This run uses the ASAP7 PDK with modified .lib files. The gates' delay, capacitance and power values were changed, so the results differ from those of the original ASAP7. The other PDK files (.lef, .gds, wire RC) are unchanged.

$ cat src/rtl/abft_retry_controller_pkg.sv
// abft_ctrl_pkg: shared state encoding, width helpers and priority-pick function
package abft_ctrl_pkg;
  typedef enum logic [2:0] {IDLE, RUN, SETTLE, CHECK, REPORT, REARM, FATAL} ctrl_state_t;
  localparam int MAX_ERR_W = 96;
  function automatic int err_w(int n);
    return 6 * n;
  endfunction
  function automatic int idx_w(int n);
    return $clog2(6 * n);
  endfunction
  function automatic int lowest_set_idx(logic [MAX_ERR_W-1:0] v);
    int r;
    r = 0;
    for (int i = MAX_ERR_W - 1; i >= 0; i--) if (v[i]) r = i;
    return r;
  endfunction
endpackage

$ cat src/rtl/abft_retry_controller_if.sv
// abft_retry_controller_if: command, array/detector and error-report signals of the retry controller
interface abft_retry_controller_if import abft_ctrl_pkg::*; #(parameter int arraySize = 4);
  logic start, abort, job_done, array_start, det_rst, rpt_valid, rpt_ready, busy, done, fatal;
  logic [err_w(arraySize)-1:0] error;
  logic [idx_w(arraySize)-1:0] rpt_idx;
  logic [3:0] rpt_attempt, retry_count;
  modport master (
    input start, abort, job_done, error, rpt_ready,
    output array_start, det_rst, rpt_valid, rpt_idx, rpt_attempt, busy, done, fatal, retry_count
  );
  modport slave (
    output start, abort, job_done, error, rpt_ready,
    input array_start, det_rst, rpt_valid, rpt_idx, rpt_attempt, busy, done, fatal, retry_count
  );
endinterface

$ cat src/rtl/abft_retry_controller_dff.sv
// dff: register cell with synchronous active-low reset to a parameterised value
module dff #(
  parameter int W = 1,
  parameter logic [W-1:0] RV = '0
) (
  input  logic         clk,
  input  logic         rst,
  input  logic [W-1:0] d,
  output logic [W-1:0] q
);
  // reset wins at the edge, otherwise capture d
  always_ff @(posedge clk) q <= !rst ? RV : d;
endmodule

$ cat src/rtl/abft_retry_controller_lsb_priority_encoder.sv
// lsb_priority_encoder: index of the lowest set bit plus an any-set flag
module lsb_priority_encoder import abft_ctrl_pkg::*; #(
  parameter int ERR_W = 24,
  parameter int IDX_W = 5
) (
  input  logic [ERR_W-1:0] vec,
  output logic [IDX_W-1:0] idx,
  output logic             hit
);
  assign hit = |vec;
  assign idx = IDX_W'(lowest_set_idx(MAX_ERR_W'(vec)));
endmodule

$ cat src/rtl/abft_retry_controller.sv
// abft_retry_controller: runs an ABFT array job, reports detected error bits and restarts up to MAX_RETRIES times
module abft_retry_controller import abft_ctrl_pkg::*; #(
  parameter int arraySize = 4,
  parameter int MAX_RETRIES = 3,
  parameter int SETTLE_CYCLES = 2
) (
  input logic clk,
  input logic rst,
  abft_retry_controller_if.master bus
);
  localparam int ERR_W = err_w(arraySize);
  localparam int IDX_W = idx_w(arraySize);
  localparam int CW = $clog2(SETTLE_CYCLES + 1);
  localparam int RW = 3 + ERR_W + 4 + CW + 3;
  logic [2:0] st, st_d;
  logic [ERR_W-1:0] snap, snap_d, snap_rest;
  logic [3:0] rc, rc_d;
  logic [CW-1:0] cnt, cnt_d;
  logic as_q, as_d, dr_q, dr_d, dn_q, dn_d, hit, busy_w;
  logic [IDX_W-1:0] idx;
  lsb_priority_encoder #(.ERR_W(ERR_W), .IDX_W(IDX_W)) u_enc (.vec(snap), .idx(idx), .hit(hit));
  dff #(.W(RW), .RV({IDLE, {(ERR_W + 4 + CW + 1){1'b0}}, 1'b1, 1'b0})) u_regs (
    .clk(clk),
    .rst(rst),
    .d({st_d, snap_d, rc_d, cnt_d, as_d, dr_d, dn_d}),
    .q({st, snap, rc, cnt, as_q, dr_q, dn_q})
  );
  assign busy_w = st != IDLE && st != FATAL;
  assign snap_rest = snap & (snap - ERR_W'(1));
  // next-state: abort overrides everything; a report handshake retires the lowest pending bit
  always_comb begin
    st_d = st;
    snap_d = snap;
    rc_d = rc;
    cnt_d = cnt;
    as_d = 1'b0;
    dr_d = 1'b1;
    dn_d = 1'b0;
    if (bus.abort) begin
      if (st != IDLE) begin
        st_d = IDLE;
        snap_d = '0;
        rc_d = '0;
        dr_d = st == FATAL;
      end
    end else begin
      case (st)
        IDLE, FATAL: if (bus.start) begin
          st_d = RUN;
          rc_d = '0;
          as_d = 1'b1;
        end
        RUN: if (bus.job_done) begin
          st_d = SETTLE;
          cnt_d = CW'(SETTLE_CYCLES);
        end
        SETTLE: begin
          cnt_d = cnt - CW'(1);
          if (cnt == CW'(1)) begin
            snap_d = bus.error;
            st_d = CHECK;
          end
        end
        CHECK: begin
          st_d = hit ? REPORT : IDLE;
          dn_d = !hit;
        end
        REPORT: if (bus.rpt_ready) begin
          snap_d = snap_rest;
          if (snap_rest == '0) st_d = rc == 4'(MAX_RETRIES) ? FATAL : REARM;
        end
        REARM: begin
          rc_d = rc + 4'd1;
          as_d = 1'b1;
          st_d = RUN;
        end
        default: st_d = IDLE;
      endcase
    end
  end
  assign bus.array_start = as_q;
  assign bus.det_rst = dr_q && st != REARM;
  assign bus.rpt_valid = st == REPORT;
  assign bus.rpt_idx = idx;
  assign bus.rpt_attempt = rc;
  assign bus.busy = busy_w;
  assign bus.done = dn_q;
  assign bus.fatal = st == FATAL;
  assign bus.retry_count = rc;
endmodule

$ cat src/flat_wrapper.sv
// flat-port wrapper written by rule: the top's interface ports become plain ports
module abft_retry_controller_flat import abft_ctrl_pkg::*;
#(
  parameter int arraySize = 4,
  parameter int MAX_RETRIES = 3,
  parameter int SETTLE_CYCLES = 2
)
  (clk, rst, bus_start, bus_abort, bus_job_done, bus_error, bus_rpt_ready, bus_array_start, bus_det_rst, bus_rpt_valid, bus_rpt_idx, bus_rpt_attempt, bus_busy, bus_done, bus_fatal, bus_retry_count);
  abft_retry_controller_if #(.arraySize(arraySize)) bus_i ();
  input logic clk;
  input logic rst;
  input wire logic [$bits(bus_i.start)-1:0] bus_start;
  input wire logic [$bits(bus_i.abort)-1:0] bus_abort;
  input wire logic [$bits(bus_i.job_done)-1:0] bus_job_done;
  input wire logic [$bits(bus_i.error)-1:0] bus_error;
  input wire logic [$bits(bus_i.rpt_ready)-1:0] bus_rpt_ready;
  output wire logic [$bits(bus_i.array_start)-1:0] bus_array_start;
  output wire logic [$bits(bus_i.det_rst)-1:0] bus_det_rst;
  output wire logic [$bits(bus_i.rpt_valid)-1:0] bus_rpt_valid;
  output wire logic [$bits(bus_i.rpt_idx)-1:0] bus_rpt_idx;
  output wire logic [$bits(bus_i.rpt_attempt)-1:0] bus_rpt_attempt;
  output wire logic [$bits(bus_i.busy)-1:0] bus_busy;
  output wire logic [$bits(bus_i.done)-1:0] bus_done;
  output wire logic [$bits(bus_i.fatal)-1:0] bus_fatal;
  output wire logic [$bits(bus_i.retry_count)-1:0] bus_retry_count;
  assign bus_i.start = bus_start;
  assign bus_i.abort = bus_abort;
  assign bus_i.job_done = bus_job_done;
  assign bus_i.error = bus_error;
  assign bus_i.rpt_ready = bus_rpt_ready;
  assign bus_array_start = bus_i.array_start;
  assign bus_det_rst = bus_i.det_rst;
  assign bus_rpt_valid = bus_i.rpt_valid;
  assign bus_rpt_idx = bus_i.rpt_idx;
  assign bus_rpt_attempt = bus_i.rpt_attempt;
  assign bus_busy = bus_i.busy;
  assign bus_done = bus_i.done;
  assign bus_fatal = bus_i.fatal;
  assign bus_retry_count = bus_i.retry_count;
  abft_retry_controller #(.arraySize(arraySize), .MAX_RETRIES(MAX_RETRIES), .SETTLE_CYCLES(SETTLE_CYCLES)) u_core (.clk(clk), .rst(rst), .bus(bus_i));
endmodule
$ cat config.mk
export PLATFORM = asap7
export DESIGN_NAME = abft_retry_controller_flat
export DESIGN_NICKNAME = d
export VERILOG_FILES = /design/src/rtl/abft_retry_controller_pkg.sv /design/src/rtl/abft_retry_controller_if.sv /design/src/rtl/abft_retry_controller_dff.sv /design/src/rtl/abft_retry_controller_lsb_priority_encoder.sv /design/src/rtl/abft_retry_controller.sv /design/src/flat_wrapper.sv
export SDC_FILE = /design/constraint.sdc
export NUM_CORES = 1
export LEC_CHECK = 0
export BUFFER_PORTS_ARGS = -buffer_cell BUFx4_ASAP7_75t_R
export CAP_MARGIN = 20
export CORE_MARGIN = 1
export CORE_UTILIZATION = 45
export CORNER = TC
export DETAILED_ROUTE_END_ITERATION = 8
export GPL_TIMING_DRIVEN = 1
export PLACE_DENSITY = 0.7
export SYNTH_ARGS = -nofsm -noshare
export SYNTH_HDL_FRONTEND = slang
export SYNTH_SLANG_ARGS = --single-unit
export TC_NLDM_LIB_FILES = /design/modified/asap7sc7p5t_AO_RVT_TT_nldm_211120.lib /design/modified/asap7sc7p5t_INVBUF_RVT_TT_nldm_220122.lib /design/modified/asap7sc7p5t_OA_RVT_TT_nldm_211120.lib /design/modified/asap7sc7p5t_SIMPLE_RVT_TT_nldm_211120.lib /design/modified/asap7sc7p5t_SEQ_RVT_TT_nldm_220123.lib
$ cat constraint.sdc
# times in ps, capacitances in fF
create_clock -name clk -period 355 [get_ports clk]
set_clock_uncertainty 15 [all_clocks]
set_input_delay 17.75 -clock clk [delete_from_list [all_inputs] [get_ports clk]]
set_output_delay 17.75 -clock clk [all_outputs]
set_load 2 [all_outputs]
$ cat asap7_excerpts/config.mk
# Excerpt of asap7/config.mk
# The design's config.mk overrides what is set with ?=.
export DONT_USE_CELLS          = *x1p*_ASAP7* *xp*_ASAP7*
export DONT_USE_CELLS          += SDF* ICG*
export MIN_ROUTING_LAYER       ?= M2
export MIN_CLK_ROUTING_LAYER   ?= M4
export MAX_ROUTING_LAYER       ?= M7
$ cat asap7_excerpts/tech.lef
# Excerpt of asap7/lef/asap7_tech_1x_201209.lef
LAYER M1
  TYPE ROUTING ;
  DIRECTION VERTICAL ;
  PITCH 0.036 ;
  WIDTH 0.018 ;
END M1
LAYER M2
  TYPE ROUTING ;
  DIRECTION HORIZONTAL ;
  WIDTH 0.018 ;
  PITCH 0.045 0.036 ;
END M2
LAYER M3
  TYPE ROUTING ;
  DIRECTION VERTICAL ;
  PITCH 0.036 ;
  WIDTH 0.018 ;
END M3
LAYER M4
  TYPE ROUTING ;
  DIRECTION HORIZONTAL ;
  PITCH 0.048 ;
  WIDTH 0.024 ;
END M4
LAYER M5
  TYPE ROUTING ;
  DIRECTION VERTICAL ;
  PITCH 0.048 ;
  WIDTH 0.024 ;
END M5
LAYER M6
  TYPE ROUTING ;
  DIRECTION HORIZONTAL ;
  PITCH 0.064 ;
  WIDTH 0.032 ;
END M6
LAYER M7
  TYPE ROUTING ;
  DIRECTION VERTICAL ;
  PITCH 0.064 ;
  WIDTH 0.032 ;
  TYPE ROUTING ;
  DIRECTION VERTICAL ;
END M7
# Excerpt of asap7/lef/asap7sc7p5t_28_R_1x_220121a.lef
SITE asap7sc7p5t
  CLASS CORE ;
  SIZE 0.054 BY 0.270 ;
END asap7sc7p5t
$ cat asap7_excerpts/setRC.tcl
# Excerpt of asap7/setRC.tcl
# Resistance in kohm and capacitance in fF, per um of wire. Final timing uses extracted values instead.
set_layer_rc -layer M2 -resistance 4.62311E-02 -capacitance 1.84542E-01
set_layer_rc -layer M3 -resistance 3.63251E-02 -capacitance 1.53955E-01
set_layer_rc -layer M4 -resistance 2.03083E-02 -capacitance 1.89434E-01
set_layer_rc -layer M5 -resistance 1.93005E-02 -capacitance 1.71593E-01
set_layer_rc -layer M6 -resistance 1.18619E-02 -capacitance 1.76146E-01
set_layer_rc -layer M7 -resistance 1.25311E-02 -capacitance 1.47030E-01
set_wire_rc -signal -resistance 3.23151E-02 -capacitance 1.73323E-01
set_wire_rc -clock -resistance 5.13971E-02 -capacitance 1.44549E-01
$ cat asap7_excerpts/modified/cells.lib
/* modified .lib: these are not the original PDK's values */
/* Excerpt of the modified library that the flow read. Cells: for some kinds of gate, the type with
   the most instances after synthesis of the first run. Some cells of the worst setup path after
   layout of the first run are included. Some of that path's arcs have their delay table, with only
   the index points near the path's slews and loads. Where several tables fit an arc's edges, the
   slowest sets its delay; tables that set no delay on this path are left out. The other tables are
   samples, cut to their first index points. All files have the units and conditions of the first.
   Other cells, attributes and tables are omitted. */
/* /design/modified/asap7sc7p5t_AO_RVT_TT_nldm_211120.lib (modified) */
library (asap7sc7p5t_AO_RVT_TT_nldm_211120) {
  delay_model : table_lookup;
  capacitive_load_unit (1,ff);
  leakage_power_unit : "1pW";
  time_unit : "1ps";
  voltage_unit : "1V";
  input_threshold_pct_fall : 50;
  input_threshold_pct_rise : 50;
  nom_voltage : 0.7;
  output_threshold_pct_fall : 50;
  output_threshold_pct_rise : 50;
  slew_lower_threshold_pct_fall : 10;
  slew_lower_threshold_pct_rise : 10;
  slew_upper_threshold_pct_fall : 90;
  slew_upper_threshold_pct_rise : 90;
  lu_table_template (delay_template_7x7_x1) {
    variable_1 : input_net_transition;
    variable_2 : total_output_net_capacitance;
  }
  power_lut_template (power_template_7x7_x1) {
    variable_1 : input_transition_time;
    variable_2 : total_output_net_capacitance;
  }
  cell (AO21x1_ASAP7_75t_R) {
    area : 0.08748;
    leakage_power () {
      value : 82.5064;
    }
    pin (Y) {
      direction : output;
      function : "(A1 * A2) + (B)";
      max_capacitance : 46.08;
      internal_power () {
        related_pin : "B";
        when : "(!A1 * !A2)";
        rise_power (power_template_7x7_x1) {
          index_1 ("5, 10");
          index_2 ("0.72, 1.44");
          values ( \
            "0.0909648, 0.0946134", \
            "0.0872208, 0.0906633" \
          );
        }
      }
    }
    pin (A1) {
      direction : input;
      capacitance : 0.639429;
    }
    pin (A2) {
      direction : input;
      capacitance : 0.655523;
    }
    pin (B) {
      direction : input;
      capacitance : 0.656348;
    }
  }
  cell (AO21x2_ASAP7_75t_R) {
    area : 0.10206;
    pin (Y) {
      direction : output;
      function : "(A1 * A2) + (B)";
      max_capacitance : 92.16;
      timing () {
        related_pin : "B";
        timing_sense : positive_unate;
        timing_type : combinational;
        when : "(!A1 * A2)";
        cell_rise (delay_template_7x7_x1) {
          index_1 ("5, 10");
          index_2 ("1.44, 2.88, 5.76");
          values ( \
            "16.7271, 20.2352, 26.6329", \
            "18.6687, 22.1937, 28.5706" \
          );
        }
      }
    }
    pin (A1) {
      direction : input;
      capacitance : 0.63979;
    }
    pin (A2) {
      direction : input;
      capacitance : 0.65757;
    }
    pin (B) {
      direction : input;
      capacitance : 0.658313;
    }
  }
}
/* /design/modified/asap7sc7p5t_INVBUF_RVT_TT_nldm_220122.lib (modified) */
library (asap7sc7p5t_INVBUF_RVT_TT_nldm_211120) {
  lu_table_template (delay_template_7x7_x1) {
    variable_1 : input_net_transition;
    variable_2 : total_output_net_capacitance;
  }
  cell (BUFx2_ASAP7_75t_R) {
    area : 0.0729;
    leakage_power () {
      value : 139.155;
    }
    pin (Y) {
      direction : output;
      function : "A";
      max_capacitance : 92.16;
      timing () {
        related_pin : "A";
        timing_sense : positive_unate;
        timing_type : combinational;
        cell_rise (delay_template_7x7_x1) {
          index_1 ("5, 10, 20");
          index_2 ("1.44, 2.88");
          values ( \
            "11.9974, 14.3463", \
            "13.2567, 15.5563", \
            "15.5454, 17.8605" \
          );
        }
      }
    }
    pin (A) {
      direction : input;
      capacitance : 0.507565;
    }
  }
  cell (INVx1_ASAP7_75t_R) {
    area : 0.04374;
    leakage_power () {
      value : 67.5296;
    }
    pin (Y) {
      direction : output;
      function : "!A";
      max_capacitance : 46.08;
      timing () {
        related_pin : "A";
        timing_sense : negative_unate;
        timing_type : combinational;
        cell_rise (delay_template_7x7_x1) {
          index_1 ("5, 10");
          index_2 ("0.72, 1.44");
          values ( \
            "6.97622, 9.93966", \
            "8.78635, 11.7321" \
          );
        }
      }
    }
    pin (A) {
      direction : input;
      capacitance : 0.489743;
    }
  }
}
/* /design/modified/asap7sc7p5t_OA_RVT_TT_nldm_211120.lib (modified) */
library (asap7sc7p5t_OA_RVT_TT_nldm_211120) {
  lu_table_template (delay_template_7x7_x1) {
    variable_1 : input_net_transition;
    variable_2 : total_output_net_capacitance;
  }
  power_lut_template (power_template_7x7_x1) {
    variable_1 : input_transition_time;
    variable_2 : total_output_net_capacitance;
  }
  cell (OA211x2_ASAP7_75t_R) {
    area : 0.11664;
    pin (Y) {
      direction : output;
      function : "(A1 * B * C) + (A2 * B * C)";
      max_capacitance : 92.16;
      timing () {
        related_pin : "A2";
        timing_sense : positive_unate;
        timing_type : combinational;
        cell_rise (delay_template_7x7_x1) {
          index_1 ("10, 20");
          index_2 ("1.44, 2.88, 5.76");
          values ( \
            "20.4771, 23.6219, 28.8639", \
            "22.7929, 25.9612, 31.1976" \
          );
        }
      }
    }
    pin (A1) {
      direction : input;
      capacitance : 0.405116;
    }
    pin (A2) {
      direction : input;
      capacitance : 0.429034;
    }
    pin (B) {
      direction : input;
      capacitance : 0.326864;
    }
    pin (C) {
      direction : input;
      capacitance : 0.335697;
    }
  }
  cell (OA21x2_ASAP7_75t_R) {
    area : 0.10206;
    leakage_power () {
      value : 152.927;
    }
    pin (Y) {
      direction : output;
      function : "(A1 * B) + (A2 * B)";
      max_capacitance : 92.16;
      internal_power () {
        related_pin : "B";
        when : "(!A1 * A2)";
        rise_power (power_template_7x7_x1) {
          index_1 ("5, 10");
          index_2 ("1.44, 2.88, 5.76");
          values ( \
            "0.164767, 0.172729, 0.180807", \
            "0.161254, 0.168976, 0.177261" \
          );
        }
      }
    }
    pin (A1) {
      direction : input;
      capacitance : 0.460388;
    }
    pin (A2) {
      direction : input;
      capacitance : 0.48546;
    }
    pin (B) {
      direction : input;
      capacitance : 0.475303;
    }
  }
}
/* /design/modified/asap7sc7p5t_SIMPLE_RVT_TT_nldm_211120.lib (modified) */
library (asap7sc7p5t_SIMPLE_RVT_TT_nldm_211120) {
  lu_table_template (delay_template_7x7_x1) {
    variable_1 : input_net_transition;
    variable_2 : total_output_net_capacitance;
  }
  cell (AND2x2_ASAP7_75t_R) {
    area : 0.08748;
    leakage_power () {
      value : 140.799;
    }
    pin (Y) {
      direction : output;
      function : "(A * B)";
      max_capacitance : 92.16;
    }
    pin (A) {
      direction : input;
      capacitance : 0.565491;
    }
    pin (B) {
      direction : input;
      capacitance : 0.615797;
    }
  }
  cell (AND2x4_ASAP7_75t_R) {
    area : 0.1458;
    pin (Y) {
      direction : output;
      function : "(A * B)";
      max_capacitance : 184.32;
      timing () {
        related_pin : "B";
        timing_sense : positive_unate;
        timing_type : combinational;
        cell_rise (delay_template_7x7_x1) {
          index_1 ("20, 40");
          index_2 ("5.76, 11.52, 23.04, 46.08");
          values ( \
            "22.906, 28.2443, 38.2388, 57.795", \
            "27.1431, 32.5671, 42.5926, 62.1435" \
          );
        }
      }
    }
    pin (A) {
      direction : input;
      capacitance : 1.1967;
    }
    pin (B) {
      direction : input;
      capacitance : 1.15411;
    }
  }
  cell (AND5x2_ASAP7_75t_R) {
    area : 0.2916;
    pin (Y) {
      direction : output;
      function : "(A * B * C * D * E)";
      max_capacitance : 368.64;
      timing () {
        related_pin : "B";
        timing_sense : positive_unate;
        timing_type : combinational;
        cell_rise (delay_template_7x7_x1) {
          index_1 ("10, 20");
          index_2 ("5.76, 11.52, 23.04");
          values ( \
            "39.2108, 50.3658, 70.5578", \
            "41.2287, 52.3854, 72.5849" \
          );
        }
      }
    }
    pin (A) {
      direction : input;
      capacitance : 1.16698;
    }
    pin (B) {
      direction : input;
      capacitance : 1.1103;
    }
    pin (C) {
      direction : input;
      capacitance : 1.14405;
    }
    pin (D) {
      direction : input;
      capacitance : 1.10871;
    }
    pin (E) {
      direction : input;
      capacitance : 1.09387;
    }
  }
  cell (MAJx2_ASAP7_75t_R) {
    area : 0.13122;
    leakage_power () {
      value : 169.111;
    }
    pin (Y) {
      direction : output;
      function : "(A * B) + (A * C) + (B * C)";
      max_capacitance : 92.16;
      timing () {
        related_pin : "A";
        timing_sense : positive_unate;
        timing_type : combinational;
        cell_rise (delay_template_7x7_x1) {
          index_1 ("5, 10, 20");
          index_2 ("1.44, 2.88, 5.76");
          values ( \
            "22.6788, 26.703, 33.5359", \
            "24.2225, 28.2388, 35.0714", \
            "27.6077, 31.6083, 38.4401" \
          );
        }
      }
    }
    pin (A) {
      direction : input;
      capacitance : 0.675308;
    }
    pin (B) {
      direction : input;
      capacitance : 1.27431;
    }
    pin (C) {
      direction : input;
      capacitance : 1.08368;
    }
  }
  cell (NAND2x1_ASAP7_75t_R) {
    area : 0.08748;
    leakage_power () {
      value : 83.0243;
    }
    pin (Y) {
      direction : output;
      function : "(!A) + (!B)";
      max_capacitance : 46.08;
      timing () {
        related_pin : "A";
        timing_sense : negative_unate;
        timing_type : combinational;
        cell_rise (delay_template_7x7_x1) {
          index_1 ("5, 10, 20");
          index_2 ("0.72, 1.44, 2.88");
          values ( \
            "6.12249, 7.87137, 11.2825", \
            "7.13457, 8.94086, 12.3406", \
            "9.29291, 11.0652, 14.507" \
          );
        }
      }
    }
    pin (A) {
      direction : input;
      capacitance : 1.109;
    }
    pin (B) {
      direction : input;
      capacitance : 1.10917;
    }
  }
  cell (NOR2x1_ASAP7_75t_R) {
    area : 0.08748;
    leakage_power () {
      value : 104.22;
    }
    pin (Y) {
      direction : output;
      function : "(!A * !B)";
      max_capacitance : 46.08;
      timing () {
        related_pin : "A";
        timing_sense : negative_unate;
        timing_type : combinational;
        cell_rise (delay_template_7x7_x1) {
          index_1 ("5, 10, 20");
          index_2 ("0.72, 1.44, 2.88");
          values ( \
            "5.41275, 7.04902, 10.2725", \
            "6.28966, 7.93885, 11.1791", \
            "7.68195, 9.51706, 12.7747" \
          );
        }
      }
    }
    pin (A) {
      direction : input;
      capacitance : 1.20163;
    }
    pin (B) {
      direction : input;
      capacitance : 1.22062;
    }
  }
  cell (OR3x1_ASAP7_75t_R) {
    area : 0.08748;
    leakage_power () {
      value : 127.435;
    }
    pin (Y) {
      direction : output;
      function : "(A) + (B) + (C)";
      max_capacitance : 46.08;
      timing () {
        related_pin : "A";
        timing_sense : positive_unate;
        timing_type : combinational;
        cell_rise (delay_template_7x7_x1) {
          index_1 ("5, 10, 20");
          index_2 ("0.72, 1.44, 2.88");
          values ( \
            "9.0472, 11.1282, 15.0829", \
            "10.1867, 12.2637, 16.2247", \
            "12.1417, 14.2238, 18.189" \
          );
        }
      }
    }
    pin (A) {
      direction : input;
      capacitance : 0.561934;
    }
    pin (B) {
      direction : input;
      capacitance : 0.525409;
    }
    pin (C) {
      direction : input;
      capacitance : 0.525681;
    }
  }
}
/* /design/modified/asap7sc7p5t_SEQ_RVT_TT_nldm_220123.lib (modified) */
library (asap7sc7p5t_SEQ_RVT_TT_nldm_220123) {
  lu_table_template (delay_template_7x7) {
    variable_1 : input_net_transition;
    variable_2 : total_output_net_capacitance;
  }
  power_lut_template (passive_power_template_7x1) {
    variable_1 : input_transition_time;
  }
  cell (DFFHQNx1_ASAP7_75t_R) {
    area : 0.2916;
    leakage_power () {
      value : 220.548;
    }
    pin (QN) {
      direction : output;
      function : "IQN";
      max_capacitance : 46.08;
      timing () {
        related_pin : "CLK";
        timing_sense : non_unate;
        timing_type : rising_edge;
        cell_rise (delay_template_7x7) {
          index_1 ("20, 40");
          index_2 ("5.76, 11.52, 23.04");
          values ( \
            "67.0744, 87.4001, 126.661", \
            "71.7222, 92.0596, 131.307" \
          );
        }
      }
    }
    pin (CLK) {
      direction : input;
      capacitance : 0.569683;
      internal_power () {
        when : "(!D * !QN)";
        fall_power (passive_power_template_7x1) {
          index_1 ("5, 10");
          values ( \
            "0.723035, 0.71871" \
          );
        }
      }
    }
    pin (D) {
      direction : input;
      capacitance : 0.670586;
    }
    ff (IQN,IQNN) {
      clocked_on : "CLK";
      next_state : "!D";
    }
  }
}
The following results are with the modified .lib, not the original.
; ---- Yosys cells after proc, flatten, opt, wreduce, memory -nomap -nowiden
; Cells that the tools add are included.
[classes]
n_eq_ne = 17
bitwise_logic = 4
reduce_logical = 18
n_addsub = 3
mux = 47
[op_table]
columns = op, n
row1 = $mux 5, 24
row2 = $mux 24, 4
row3 = $pmux 24 s2, 1
row4 = $and 24x24->24, 1
row5 = $logic_not 24->1, 1
row6 = $mux 3, 8
row7 = $reduce_or 24->1, 1
row8 = $sub 24x1->24 const B, 1
row9 = $pmux 3 s6, 1
row10 = $ne 3x3->1 const B, 5
row11 = $mux 4, 3
row12 = $eq 3x3->1 const B, 3
row13 = $reduce_and 3->1, 3
row14 = $reduce_bool 3->1, 3
row15 = $pmux 4 s2, 1
row16 = $eq 3x2->1 const B, 2
row17 = $ne 3x2->1 const B, 2
row18 = $reduce_and 6->1, 1
row19 = $add 4x1->4 const B, 1
row20 = $eq 4x2->1 const B, 1
row21 = $mux 2, 2
row22 = $pmux 2 s2, 1
row23 = $reduce_and 4->1, 1
row24 = $reduce_or 2->1, 2
row25 = 13 further kinds, 16
[word_totals]
elab_cells = 96
input_bits = 30
regBits = 36

; ---- Logic depth before layout (Yosys ltp)
; Gate-level depths: netlist of the first run.
[depth]
word_depth = 24
mapped_depth = 9
depth_no_buf = 8

; ---- Cells and area by module
; A second synthesis of the first run with hierarchy kept.
[hier_totals]
hier_cells = 379
hier_area_um2 = 43.157
[modules_own_cells]
columns = mod, cells_per_inst, n_inst, seq_area_each_um2, area_each_um2
row1 = abft_retry_controller, 210, 1, 0.000, 20.193
row2 = dff, 113, 1, 10.498, 18.006
row3 = lsb_priority_encoder, 56, 1, 0.000, 4.957

; ---- Worst setup path before layout of the first run
; OpenSTA, ideal clock, no wires.
[synth_path]
kind = register to register
startpoint = register u_core.u_regs.q[10]
endpoint = register u_core.u_regs.q[33]
setup_slack_ps = 59.8
required_time_ps = 323.8
arrival_ps = 264.0
path_stages_with_launch = 8
path_cell_list = DFFHQNx1 > AND5x2 > AND4x2 > AO21x2 > AND5x2 > AND5x2 > OA211x2 > AO21x2
[synth_via]
elab_chain_len = 5
[synth_rtl]
columns = item, line_no
row1 = "start, declared", abft_retry_controller_dff.sv:9  ; output logic [W-1:0] q
row2 = "start signal, assigned", abft_retry_controller_dff.sv:12  ; always_ff @(posedge clk) q <= !rst ? RV : d;
row3 = $sub 24x1->24, abft_retry_controller.sv:29  ; assign snap_rest = snap & (snap - ERR_W'(1));
row4 = $and 24x24->24 *, abft_retry_controller.sv:29
row5 = $logic_not 24->1 *, abft_retry_controller.sv:70  ; if (snap_rest == '0) st_d = rc == 4'(MAX_RETRIES) ? FATAL : REARM;
row6 = $ne 3x2->1 (no line) *, -
row7 = $reduce_and 6->1 (no line) *, -
; Mark *: on every way between the ends. The rest lies on a longest branch, timed or not.
; A chain may end at the register's enable or synchronous reset.

; ---- Worst setup path in the final report of the first run
[layout_path]
startpoint = register u_core.u_regs.q[11]
endpoint = register u_core.u_regs.q[33]
; The elaborated chain is that of the path after synthesis.

; ---- The excerpt's cells in the synthesized netlist of the first run
[synth_cell_usage]
columns = cell, n, area_um2
row1 = INVx1, 38, 1.662
row2 = AO21x1, 37, 3.237
row3 = DFFHQNx1, 36, 10.498
row4 = BUFx2, 31, 2.260
row5 = AND2x2, 27, 2.362
row6 = OA21x2, 24, 2.449
row7 = OA211x2, 18, 2.100
row8 = NAND2x1, 16, 1.400
row9 = NOR2x1, 10, 0.875
row10 = OR3x1, 9, 0.787
row11 = AND5x2, 3, 0.875
row12 = AO21x2, 3, 0.306
row13 = AND2x4, 1, 0.146
row14 = MAJx2, 1, 0.131
row15 = types not in the excerpt (23), 103, 11.956
row16 = all cells, 357, 41.043

; ---- Cell delays on the worst setup path of the routed design of the first run
; Loads are pin plus wire capacitance. Wire resistance can move a delay away from a plain table lookup.
[layout_path_start]
kind = register to register
launch_clk_at_ps = 37.0
[layout_path_arcs]
columns = cell, pins, edges, input_wire_delay_ps, in_slew_ps, fanout, output_load_fF, cell_delay_ps, t_out_ps
row1 = DFFHQNx1, CLK -> QN, rise -> rise, 0.0, 26.6, 7, 6.63, 71.5, 108.5
row2 = AND5x2, E -> Y, rise -> rise, 0.4, 60.3, 4, 4.15, 45.9, 154.9
row3 = AND2x4, B -> Y, rise -> rise, 0.6, 24.7, 14, 13.09, 29.7, 185.2
row4 = AO21x1, A1 -> Y, rise -> rise, 1.7, 30.8, 2, 2.17, 30.1, 216.9
row5 = AND5x2, E -> Y, rise -> rise, 0.1, 25.6, 1, 1.28, 36.8, 253.8
row6 = AND5x2, B -> Y, rise -> rise, 0.1, 13.5, 3, 2.39, 33.3, 287.3
row7 = OA211x2, A2 -> Y, rise -> rise, 0.2, 17.4, 1, 0.69, 20.5, 308.0
row8 = AO21x2, B -> Y, rise -> rise, 0.1, 8.6, 1, 0.71, 16.3, 324.4
[layout_path_end]
arrival_ps = 324.4
required_time_ps = 367.1
setup_slack_ps = 42.7

The following results are with the modified .lib, not the original.
==> reports/qor.txt, run 1 <==
Outcome: finished, final reports clean
Fraction of layout instances using a drive strength above 1: 0.426
M3 wire len: 421 µm
R2r setup slk: 43 ps
Die Span Y: 11.6 µm
Root Driver: BUFx2
Ys flop type: DFFHQNx1
Clock share of power: 0.078
CP max FO: 14
Comb pwr share: 0.636
P_leak: 41.5 nW
Total number of vias: 3,328
Max VDD drop: 4.69 mV
Most frequent cells after synthesis: INVx1 (38), AO21x1 (37), DFFHQNx1 (36), BUFx2 (31), AND2x2 (27)
Row count: 35
Register area share after synthesis: 0.256
Fin crit share: 0.880
Placement Cell Area: 45.6 µm²
Initial core utilization: 0.457
Slew @ Worst Pin: 114 ps
Port bufs: 48
GRT Total Usage: 0.0802
Synth Instances: 357
ANT cells: 0
Post-Syn Area: 41.0 µm²
H-tree depth: 2
# setup viols final: 0
Drt pass-1 iters: 4
Synth Area per Inst: 0.115 µm²
Hold/Removal Path Class: input pin to flop
Insertion delay to the later sink of the worst-skew pair: 37 ps
Post-layout minimum cycle time: 312 ps
Final Non-Filler Cells: 467
Total CTS buffers: 5
Max Used Layer: M5
Clock-pin slew on the worst setup and hold paths: 27 ps
Synth top area cells: DFFHQNx1 (26%), AO21x1 (7.9%), OA21x2 (6.0%)
Vias per cell: 7.13
CTS tree: done
Fillers: 503
Distinct cells, synth: 37
Req. time, crit path: 367 ps
Post-synth ARST share: 0
Area of the core: 89.8 µm²
Maximum clock rate: 3.20 GHz
Largest net degree at the start of global routing: 35
Initial DRC count: 127
Placer Congestion: 0.545
Worst relative slew slack: 0.643
Yosys warning total: 1
Layout area overhead: 15.0%
Max Slew Vio Count: 0
Wl on M2: 346 µm
Largest registers in the final layout: u_core.u_regs.q: 36 flops
Util after Layout: 0.525
CP arrival: 324 ps
Routed len/inst: 1.87 µm
Worst Setup End Kind: flop
Fin. Hold Viols: 0
Count leader, synth: INVx1
Clk sinks: 36
Total of max-cap violations: 0
DIE WIDTH: 11.6 µm
WL M4: 85 µm
Critical path launch point type: flop
Io pins: 49
Max Buffers Root-to-Sink: 2
Synth top area share: 0.256
Antenna-violating nets left: 0
Pwr Density: 17,500 nW/µm²
Post-synth top area cell: DFFHQNx1
Synthesized flop and latch total: 36
Cts repair resizes: 0
Gr ovfl total: 0
Detailed placement HPWL: 641 µm
Cell area after layout: 47.2 µm²
Setup tns final: 0 ps
Reg with most FFs: u_core.u_regs.q
Residual DRC count: 0
Switch Pwr: 0.000328 W
Layout Nets: 427
Internal: 0.000499 W
Largest register FFs: 36
Final WL: 873 µm
RSZ-0062 raised after global routing: no
Dpl cells: 446
Switching part of the total: 0.397
Full die area: 133 µm²
Sequential share of power: 0.286
Crit path kind: flop to flop
Vias in the first global route: 3,098
First-pass GRT wire length: 1430 µm
Syn Nets: 387
## worst paths after layout
path	endpoint	cells after the start	start
worst min register to register	u_core.u_regs.q[3]	1	u_core.u_regs.q[3]
worst max register to register	u_core.u_regs.q[33]	7	u_core.u_regs.q[11]
worst min-delay path	u_core.u_regs.q[24]	4	bus_error[15]
worst max-delay path	u_core.u_regs.q[33]	7	u_core.u_regs.q[11]
## placed cells by master (no fill, tap or decap), types with 5 or more instances in the layout
cell	instances
AND3x1	25
NAND2x1	16
OR4x1	5
AND2x2	27
AO221x1	10
AO32x1	7
NOR2x1	10
AND4x1	9
BUFx3	11
AOI21x1	10
OR3x1	9
DFFHQNx1	36
INVx1	38
BUFx4	48
OA21x2	24
OAI21x1	6
AOI211x1	5
AO21x1	37
OA211x2	18
BUFx2	19
## metrics by stage
stage               hold WS, ps  setup WS, ps  power [W]
CTS                       0.490          44.5   0.000827
floorplan                  19.7          59.8   0.000705
global placement           37.0          48.7   0.000762
global route               1.57          36.2   0.000854
finish                     1.82          42.7   0.000827
detailed placement         37.2          45.7   0.000762
## power groups by stage
stage | clock (W) | combinational, W | sequential (W)
after global placement | 0 | 0.000520 | 0.000242
after floorplan | 0 | 0.000471 | 0.000233
after detailed placement | 0 | 0.000519 | 0.000242
after global routing | 0.0000690 | 0.000547 | 0.000238
final | 0.0000647 | 0.000526 | 0.000236
after CTS | 0.0000661 | 0.000525 | 0.000236
## kinds of logic after synthesis
family	count (synthesis)	share of synthesized area
flip-flops	36	0.256
buffers and inverters	80	0.126
AND/OR/NAND/NOR	115	0.270
adder cells (fa/ha/maj)	1	0.00320
AO/OA/AOI/OAI	125	0.345
## area by class of cell
type | count | area, µm² | share of cell area
sequential | 36 | 10.5 | 0.222
timing repair buffer | 73 | 6.94 | 0.147
clock buffer | 6 | 0.452 | 0.00958
inverter | 40 | 1.79 | 0.0380
multi-input combinational | 241 | 25.4 | 0.538
clock inverter | 1 | 0.0875 | 0.00185
tap | 70 | 2.04 | 0.0432
## critical path, cell delays in order, from the launching register on
cell and delay, ps:
DFFHQNx1 71, AND5x2 46, AND2x4 30, AO21x1 30, AND5x2 37, AND5x2 33
OA211x2 21, AO21x2 16
## per-layer routing
| metal | vias to the layer above | GRT usage |
|---|---|---|
| M4 | 25 | 0.0235 |
| M5 | 0 | 0.0169 |
| M6 | 0 | 0 |
| M3 | 192 | 0.158 |
| M2 | 1768 | 0.191 |
| M7 | - | 0 |
| M1 | 1343 | - |
## repair_timing
item,4_1_cts,5_1_grt
hold buffers,13,1
hold endpoints to repair,9,2
setup endpoints to repair,0,0
setup buffers,0,0
No activity file was read; power rests on OpenSTA's default activity.
==> inputs of run 2 (changes only) <==
- clock period: 355 -> 400 ps (I/O delays scaled with it)
The following results are with the modified .lib, not the original.
==> run 2 against run 1 <==
Net effect: total power shrank 11%; via count grew 0.99%; sequential share of layout area increased by 0.25 points; fmax decreased by 6.3%; critical path depth up 2; worst hold slack worse by 0.13 ps; register-to-register slack improved by 24 ps; non-clock buffer count shrank 7; routed wire length decreased by 0.46%; utilization is 0.58 points lower; worst setup slack gained 24 ps; highest routed layer unchanged.
==> reports/qor.txt, run 2 (same netlist as run 1, synthesis figures left out) <==
Hold/Removal Path Class: input pin to flop
P_leak: 40.4 nW (-2.7%)
CP arrival: 355 ps (+30 ps)
Crit path kind: flop to flop
Vias per cell: 7.29 (+2.3%)
CP Cell Sequence: BUFx3, INVx2, OR3x1, INVx3, AO221x1, AND2x2, OAI21x1, AO32x1, AND2x2
Worst Setup End Kind: flop
Final WL: 869 µm (-0.46%)
Reg with most FFs: u_core.u_regs.q
# setup viols final: 0 (unchanged)
Max VDD drop: 4.60 mV (-1.8%)
Fillers: 491 (-2.4%)
Buf/Inv on CP: 3 (+3)
RSZ-0062 raised after global routing: no
Drt pass-1 iters: 4 (unchanged)
Outcome: finished, final reports clean
Worst relative slew slack: 0.609 (-0.0335)
Max Slew Vio Count: 0 (unchanged)
Post-layout minimum cycle time: 333 ps (+21.1 ps)
Maximum clock rate: 3.00 GHz (-6.3%)
DIE WIDTH: 11.6 µm (unchanged)
Total CTS buffers: 5 (unchanged)
Placer Congestion: 0.534 (-1.9%)
Insertion delay to the later sink of the worst-skew pair: 39 ps (+2 ps)
Most frequent cells in the layout: BUFx4 (48), INVx1 (38), AO21x1 (37)
Req. time, crit path: 421 ps (+54 ps)
Most used cell, CP: AND2x2
Critical path's top delay family: simple AND/OR/NAND/NOR gates
Setup tns final: 0 ps (unchanged)
Routed len/inst: 1.89 µm (+0.84%)
Fin crit share: 0.834 (-0.0462)
Total of max-cap violations: 0 (unchanged)
H-tree depth: 2 (unchanged)
Gr ovfl total: 0 (unchanged)
Die Span Y: 11.6 µm (unchanged)
Residual DRC count: 0 (unchanged)
Pwr Density: 15,700 nW/µm² (-10%)
Largest net degree at the start of global routing: 31 (-11%)
Commonest non-fill, non-tap cell in the layout: BUFx4
Root Driver: BUFx2
Cts repair resizes: 0 (unchanged)
Detailed placement HPWL: 626 µm (-2.3%)
Dpl cells: 439 (-1.6%)
Slowest CP cell: AND2x2
Port bufs: 48 (unchanged)
CTS tree: done
Final Non-Filler Cells: 461 (-1.3%)
Area of the core: 89.8 µm² (unchanged)
Largest registers in the final layout: u_core.u_regs.q: 36 flops
Max Buffers Root-to-Sink: 2 (unchanged)
Row count: 35 (unchanged)
Initial DRC count: 123 (-3.1%)
CP max FO: 29 (+15)
GRT Total Usage: 0.0808 (+0.000596)
Vias in the first global route: 3,148 (+1.6%)
Crit path largest cell delay: 60 ps (-12 ps)
Full die area: 133 µm² (unchanged)
Clk sinks: 36 (unchanged)
Io pins: 49 (unchanged)
Fin. Hold Viols: 0 (unchanged)
Slew @ Worst Pin: 125 ps (+10.7 ps)
Antenna-violating nets left: 0 (unchanged)
Layout area overhead: 13.7%
Clock-pin slew on the worst setup and hold paths: 29 ps (+2 ps)
Largest register FFs: 36 (unchanged)
Layout Nets: 420 (-1.6%)
Fraction of layout instances using a drive strength above 1: 0.417 (-0.00881)
Initial core utilization: 0.457 (unchanged)
ANT cells: 0 (unchanged)
Total number of vias: 3,361 (+0.99%)
First-pass GRT wire length: 1440 µm (+0.70%)
Critical path launch point type: flop
[run 2: metal layers]
metal | GRT usage | wire length [µm]
M7 | 0 | 0
M5 | 0.0209 | 23
M2 | 0.191 | 332
M6 | 0 | 0
M3 | 0.157 | 419
M4 | 0.0244 | 94
[run 2: worst paths after layout]
check | cells after the start | end | from | slack [ps]
setup reg to reg | 9 | u_core.u_regs.q[29] | u_core.u_regs.q[34] | 67
setup / recovery | 9 | u_core.u_regs.q[29] | u_core.u_regs.q[34] | 67
hold reg to reg | 1 | u_core.u_regs.q[3] | u_core.u_regs.q[3] | 45
hold / removal | 4 | u_core.u_regs.q[24] | bus_error[15] | 2
[run 2: metrics by stage]
stage / setup WS [ps] / instance area, µm² / utilization / hold WS (ps) / total power (W)
detailed placement: 78.1 / 45.0 / 0.501 / 39.5 / 0.000669
finish: 66.6 / 46.7 / 0.520 / 1.69 / 0.000735
global route: 54.3 / 46.7 / 0.520 / 1.41 / 0.000760
floorplan: 105 / 41.0 / - / 21.9 / 0.000625
CTS: 68.4 / 46.7 / 0.520 / 1.54 / 0.000735
global placement: 83.8 / 45.0 / 0.501 / 39.2 / 0.000668
[run 2: layout make-up]
cell class	instances	area, µm²	area share
clock buffers	6	0.510	0.0109
clock inverters	2	0.175	0.00375
inverters	40	1.79	0.0384
multi-input cells	241	25.4	0.544
flip-flops and latches	36	10.5	0.225
well taps	70	2.04	0.0437
repair buffers	66	6.27	0.134
[run 2: power by group]
group,leakage (nW),internal (W),switching [W]
Clock,0.827,0.0000226,0.0000433
Combinational,31.9,0.000237,0.000215
Sequential,7.67,0.000181,0.0000362
Total,40.4,0.000440,0.000295
[run 2: tightest hold or removal path, cell delays in order]
cell	delay, ps
BUFx4	15
NAND2x1	6
OA211x2	17
AOI211x1	10
[run 2: repair_timing]
action	4_1_cts	5_1_grt
setup endpoints to repair	0	0
hold endpoints to repair	12	0
setup buffers	0	0
hold buffers	14	0
==> inputs of run 3 (changes only) <==
- ABC_AREA: default -> 1
- PLACE_DENSITY: 0.7 -> 0.73
- clock period: 400 -> 280 ps (I/O delays scaled with it)
The following results are with the modified .lib, not the original.
==> run 3 against run 2 <==
Net effect: the run now ends with setup timing unresolved; worst setup slack got worse by 82 ps; cell area rose by 5.8%; critical path type is now flop to output pin; synthesized cell count rose by 1.4%; largest cell class unchanged; global-route usage rose by 0.060 points.
==> reports/qor.txt, run 3 <==
Post-layout minimum cycle time: 296 ps
Die Span Y: 11.4 µm (-1.6%)
Worst Setup End Kind: output pin
P_leak: 42.9 nW (+6.0%)
Max VDD drop: 7.75 mV (+68%)
Outcome: complete, but fails checks
Layout Nets: 472 (+12%)
Most frequent cells after synthesis: NAND2x1 (65), INVx1 (55), DFFHQNx1 (36), NOR2x1 (31), BUFx2 (28)
ANT cells: 0 (unchanged)
Placement Cell Area: 46.2 µm² (+2.8%)
Reg with most FFs: u_core.u_regs.q
Port bufs: 48 (unchanged)
Most used cell, CP: AO21x1
Worst hold slack: 3.35 ps (+1.66 ps)
Failing checks: setup timing
Yosys warning total: 1 (unchanged)
Residual DRC count: 0 (unchanged)
Final WL: 829 µm (-4.6%)
Setup ws final: -15.9 ps (-82.5 ps)
Register area share after synthesis: 0.266 (+0.0102)
Slowest CP cell: DFFHQNx1
# setup viols final: 3 (+3)
Vias per cell: 6.29 (-14%)
Fin. Hold Viols: 0 (unchanged)
RSZ-0062 raised after global routing: yes
GRT Total Usage: 0.0814 (+0.000604)
DIE WIDTH: 11.4 µm (-1.6%)
Io pins: 49 (unchanged)
Fin crit share: 1.06
Req. time, crit path: 251 ps (-170 ps)
Maximum clock rate: 3.38 GHz
Fraction of layout instances using a drive strength above 1: 0.406 (-0.0106)
Distinct cells, synth: 31 (-16%)
Syn Nets: 392 (+1.3%)
Critical path's top delay family: compound AO/OA/AOI/OAI gates
Row count: 34 (-2.9%)
Full die area: 129 µm² (-3.2%)
Buf/Inv on CP: 4 (+1)
Commonest non-fill, non-tap cell in the layout: NAND2x1
Hold/Removal Path Class: input pin to flop
Dpl cells: 472 (+7.5%)
Ys flop type: DFFHQNx1
Count leader, synth: NAND2x1
CP Cell Sequence: BUFx3, NAND2x1, INVx2, AO21x1, AO21x1, AO21x1, AO21x1, NAND2x1, AO21x1, INVx1, BUFx4f
R2r setup slk: -4 ps (-71 ps)
Area of the core: 85.3 µm² (-5.1%)
Detailed placement HPWL: 619 µm (-1.1%)
Clk sinks: 36 (unchanged)
Most frequent cells in the layout: NAND2x1 (65), INVx1 (51), BUFx4 (46)
Final Non-Filler Cells: 511 (+11%)
Initial DRC count: 61 (-50%)
Layout area overhead: 25.1%
Cell area after layout: 49.4 µm² (+5.8%)
Critical path launch point type: flop
Synthesized flop and latch total: 36 (unchanged)
CP max FO: 2 (-93%)
Max Buffers Root-to-Sink: 2 (unchanged)
Worst relative slew slack: 0.529 (-0.0799)
CTS tree: done
Root Driver: BUFx2
Setup tns final: -34.9 ps (-34.9 ps)
Largest net degree at the start of global routing: 27 (-13%)
Post-synth ARST share: 0 (unchanged)
Routed len/inst: 1.62 µm (-14%)
Total of max-cap violations: 0 (unchanged)
Largest registers in the final layout: u_core.u_regs.q: 36 flops
Insertion delay to the later sink of the worst-skew pair: 38 ps (about the same)
Post-synth top area cell: DFFHQNx1
Antenna-violating nets left: 0 (unchanged)
Clock-pin slew on the worst setup and hold paths: 30 ps (about the same)
Synth top area cells: DFFHQNx1 (27%), NAND2x1 (14%), OA211x2 (7.1%)
Drt pass-1 iters: 4 (unchanged)
Synth top area share: 0.266 (+0.0102)
Vias in the first global route: 3,106 (-1.3%)
Max Slew Vio Count: 0 (unchanged)
First-pass GRT wire length: 1350 µm (-5.8%)
Crit path kind: flop to output pin
Synth Instances: 362 (+1.4%)
Gr ovfl total: 0 (unchanged)
Pwr Density: 29,700 nW/µm² (+89%)
Synth Area per Inst: 0.109 µm² (-5.2%)
Fillers: 468 (-4.7%)
Total CTS buffers: 5 (unchanged)
H-tree depth: 2 (unchanged)
Placer Congestion: 0.560 (+4.9%)
CP arrival: 267 ps (-88 ps)
Post-Syn Area: 39.5 µm² (-3.8%)
Slew @ Worst Pin: 151 ps (+25.6 ps)
Crit path largest cell delay: 52 ps (-8 ps)
Total number of vias: 3,212 (-4.4%)
Largest register FFs: 36 (unchanged)
Initial core utilization: 0.463 (+0.00591)
[run 3: area by class of cell]
type                            instances  area (µm²)  area share
Clock buffer                            6       0.452     0.00916
Clock inverter                          2       0.190     0.00384
Inverter                               63        3.02      0.0611
Multi-Input combinational cell        233        23.8       0.482
Sequential cell                        36        10.5       0.213
Tap cell                               68        1.98      0.0402
Timing Repair Buffer                  103        9.43       0.191
[run 3: repair_timing]
item | CTS | global route
setup buffers | 6 | 2
gates cloned | 0 | 0
hold endpoints to repair | 22 | 0
hold buffers | 23 | 0
pin swaps | 6 | 5
setup endpoints to repair | 2 | 5
gates resized for setup | 5 | 4
[run 3: power by group]
| group | internal, W | switching, W | leakage [nW] |
|---|---|---|---|
| registers | 0.000320 | 0.0000560 | 7.74 |
| clock network | 0.0000283 | 0.0000612 | 0.756 |
| logic | 0.000455 | 0.000546 | 34.4 |
| total | 0.000803 | 0.000663 | 42.9 |
[run 3: final timing paths]
check,cells after the start,from,endpoint
max,11,u_core.u_regs.q[30],bus_rpt_idx[1]
min,3,bus_error[1],u_core.u_regs.q[10]
max reg2reg,15,u_core.u_regs.q[10],u_core.u_regs.q[34]
min reg2reg,3,u_core.u_regs.q[33],u_core.u_regs.q[33]
[run 3: layer usage]
metal  track usage  share of wire  vias to the layer above  wire [µm]
M5          0.0199          0.030                        0         25
M4          0.0246          0.090                       32         75
M7               0              0                        -          0
M2           0.180           0.38                     1679        317
M1               -              -                     1336          -
M3           0.170           0.49                      165        410
M6               0              0                        0          0
[run 3: worst min-delay path, cell delays in order]
cell     delay [ps]
BUFx4            15
AO32x1           18
OA211x2          23
[run 3: cell families after synthesis]
kind of cell | share of synthesized area
AND/OR/NAND/NOR | 0.324
buffers and inverters | 0.131
flip-flops | 0.266
AO/OA/AOI/OAI | 0.279
[run 3: stage by stage]
| stage | utilization | power (W) | worst slack, ps |
|---|---|---|---|
| finish | 0.579 | 0.00147 | -15.9 |
| global route | 0.579 | 0.00152 | -28.5 |
| CTS | 0.576 | 0.00145 | -15.9 |
| detailed placement | 0.542 | 0.00134 | 6.41 |
| global placement | 0.542 | 0.00133 | 12.3 |
| floorplan | - | 0.00116 | 6.37 |
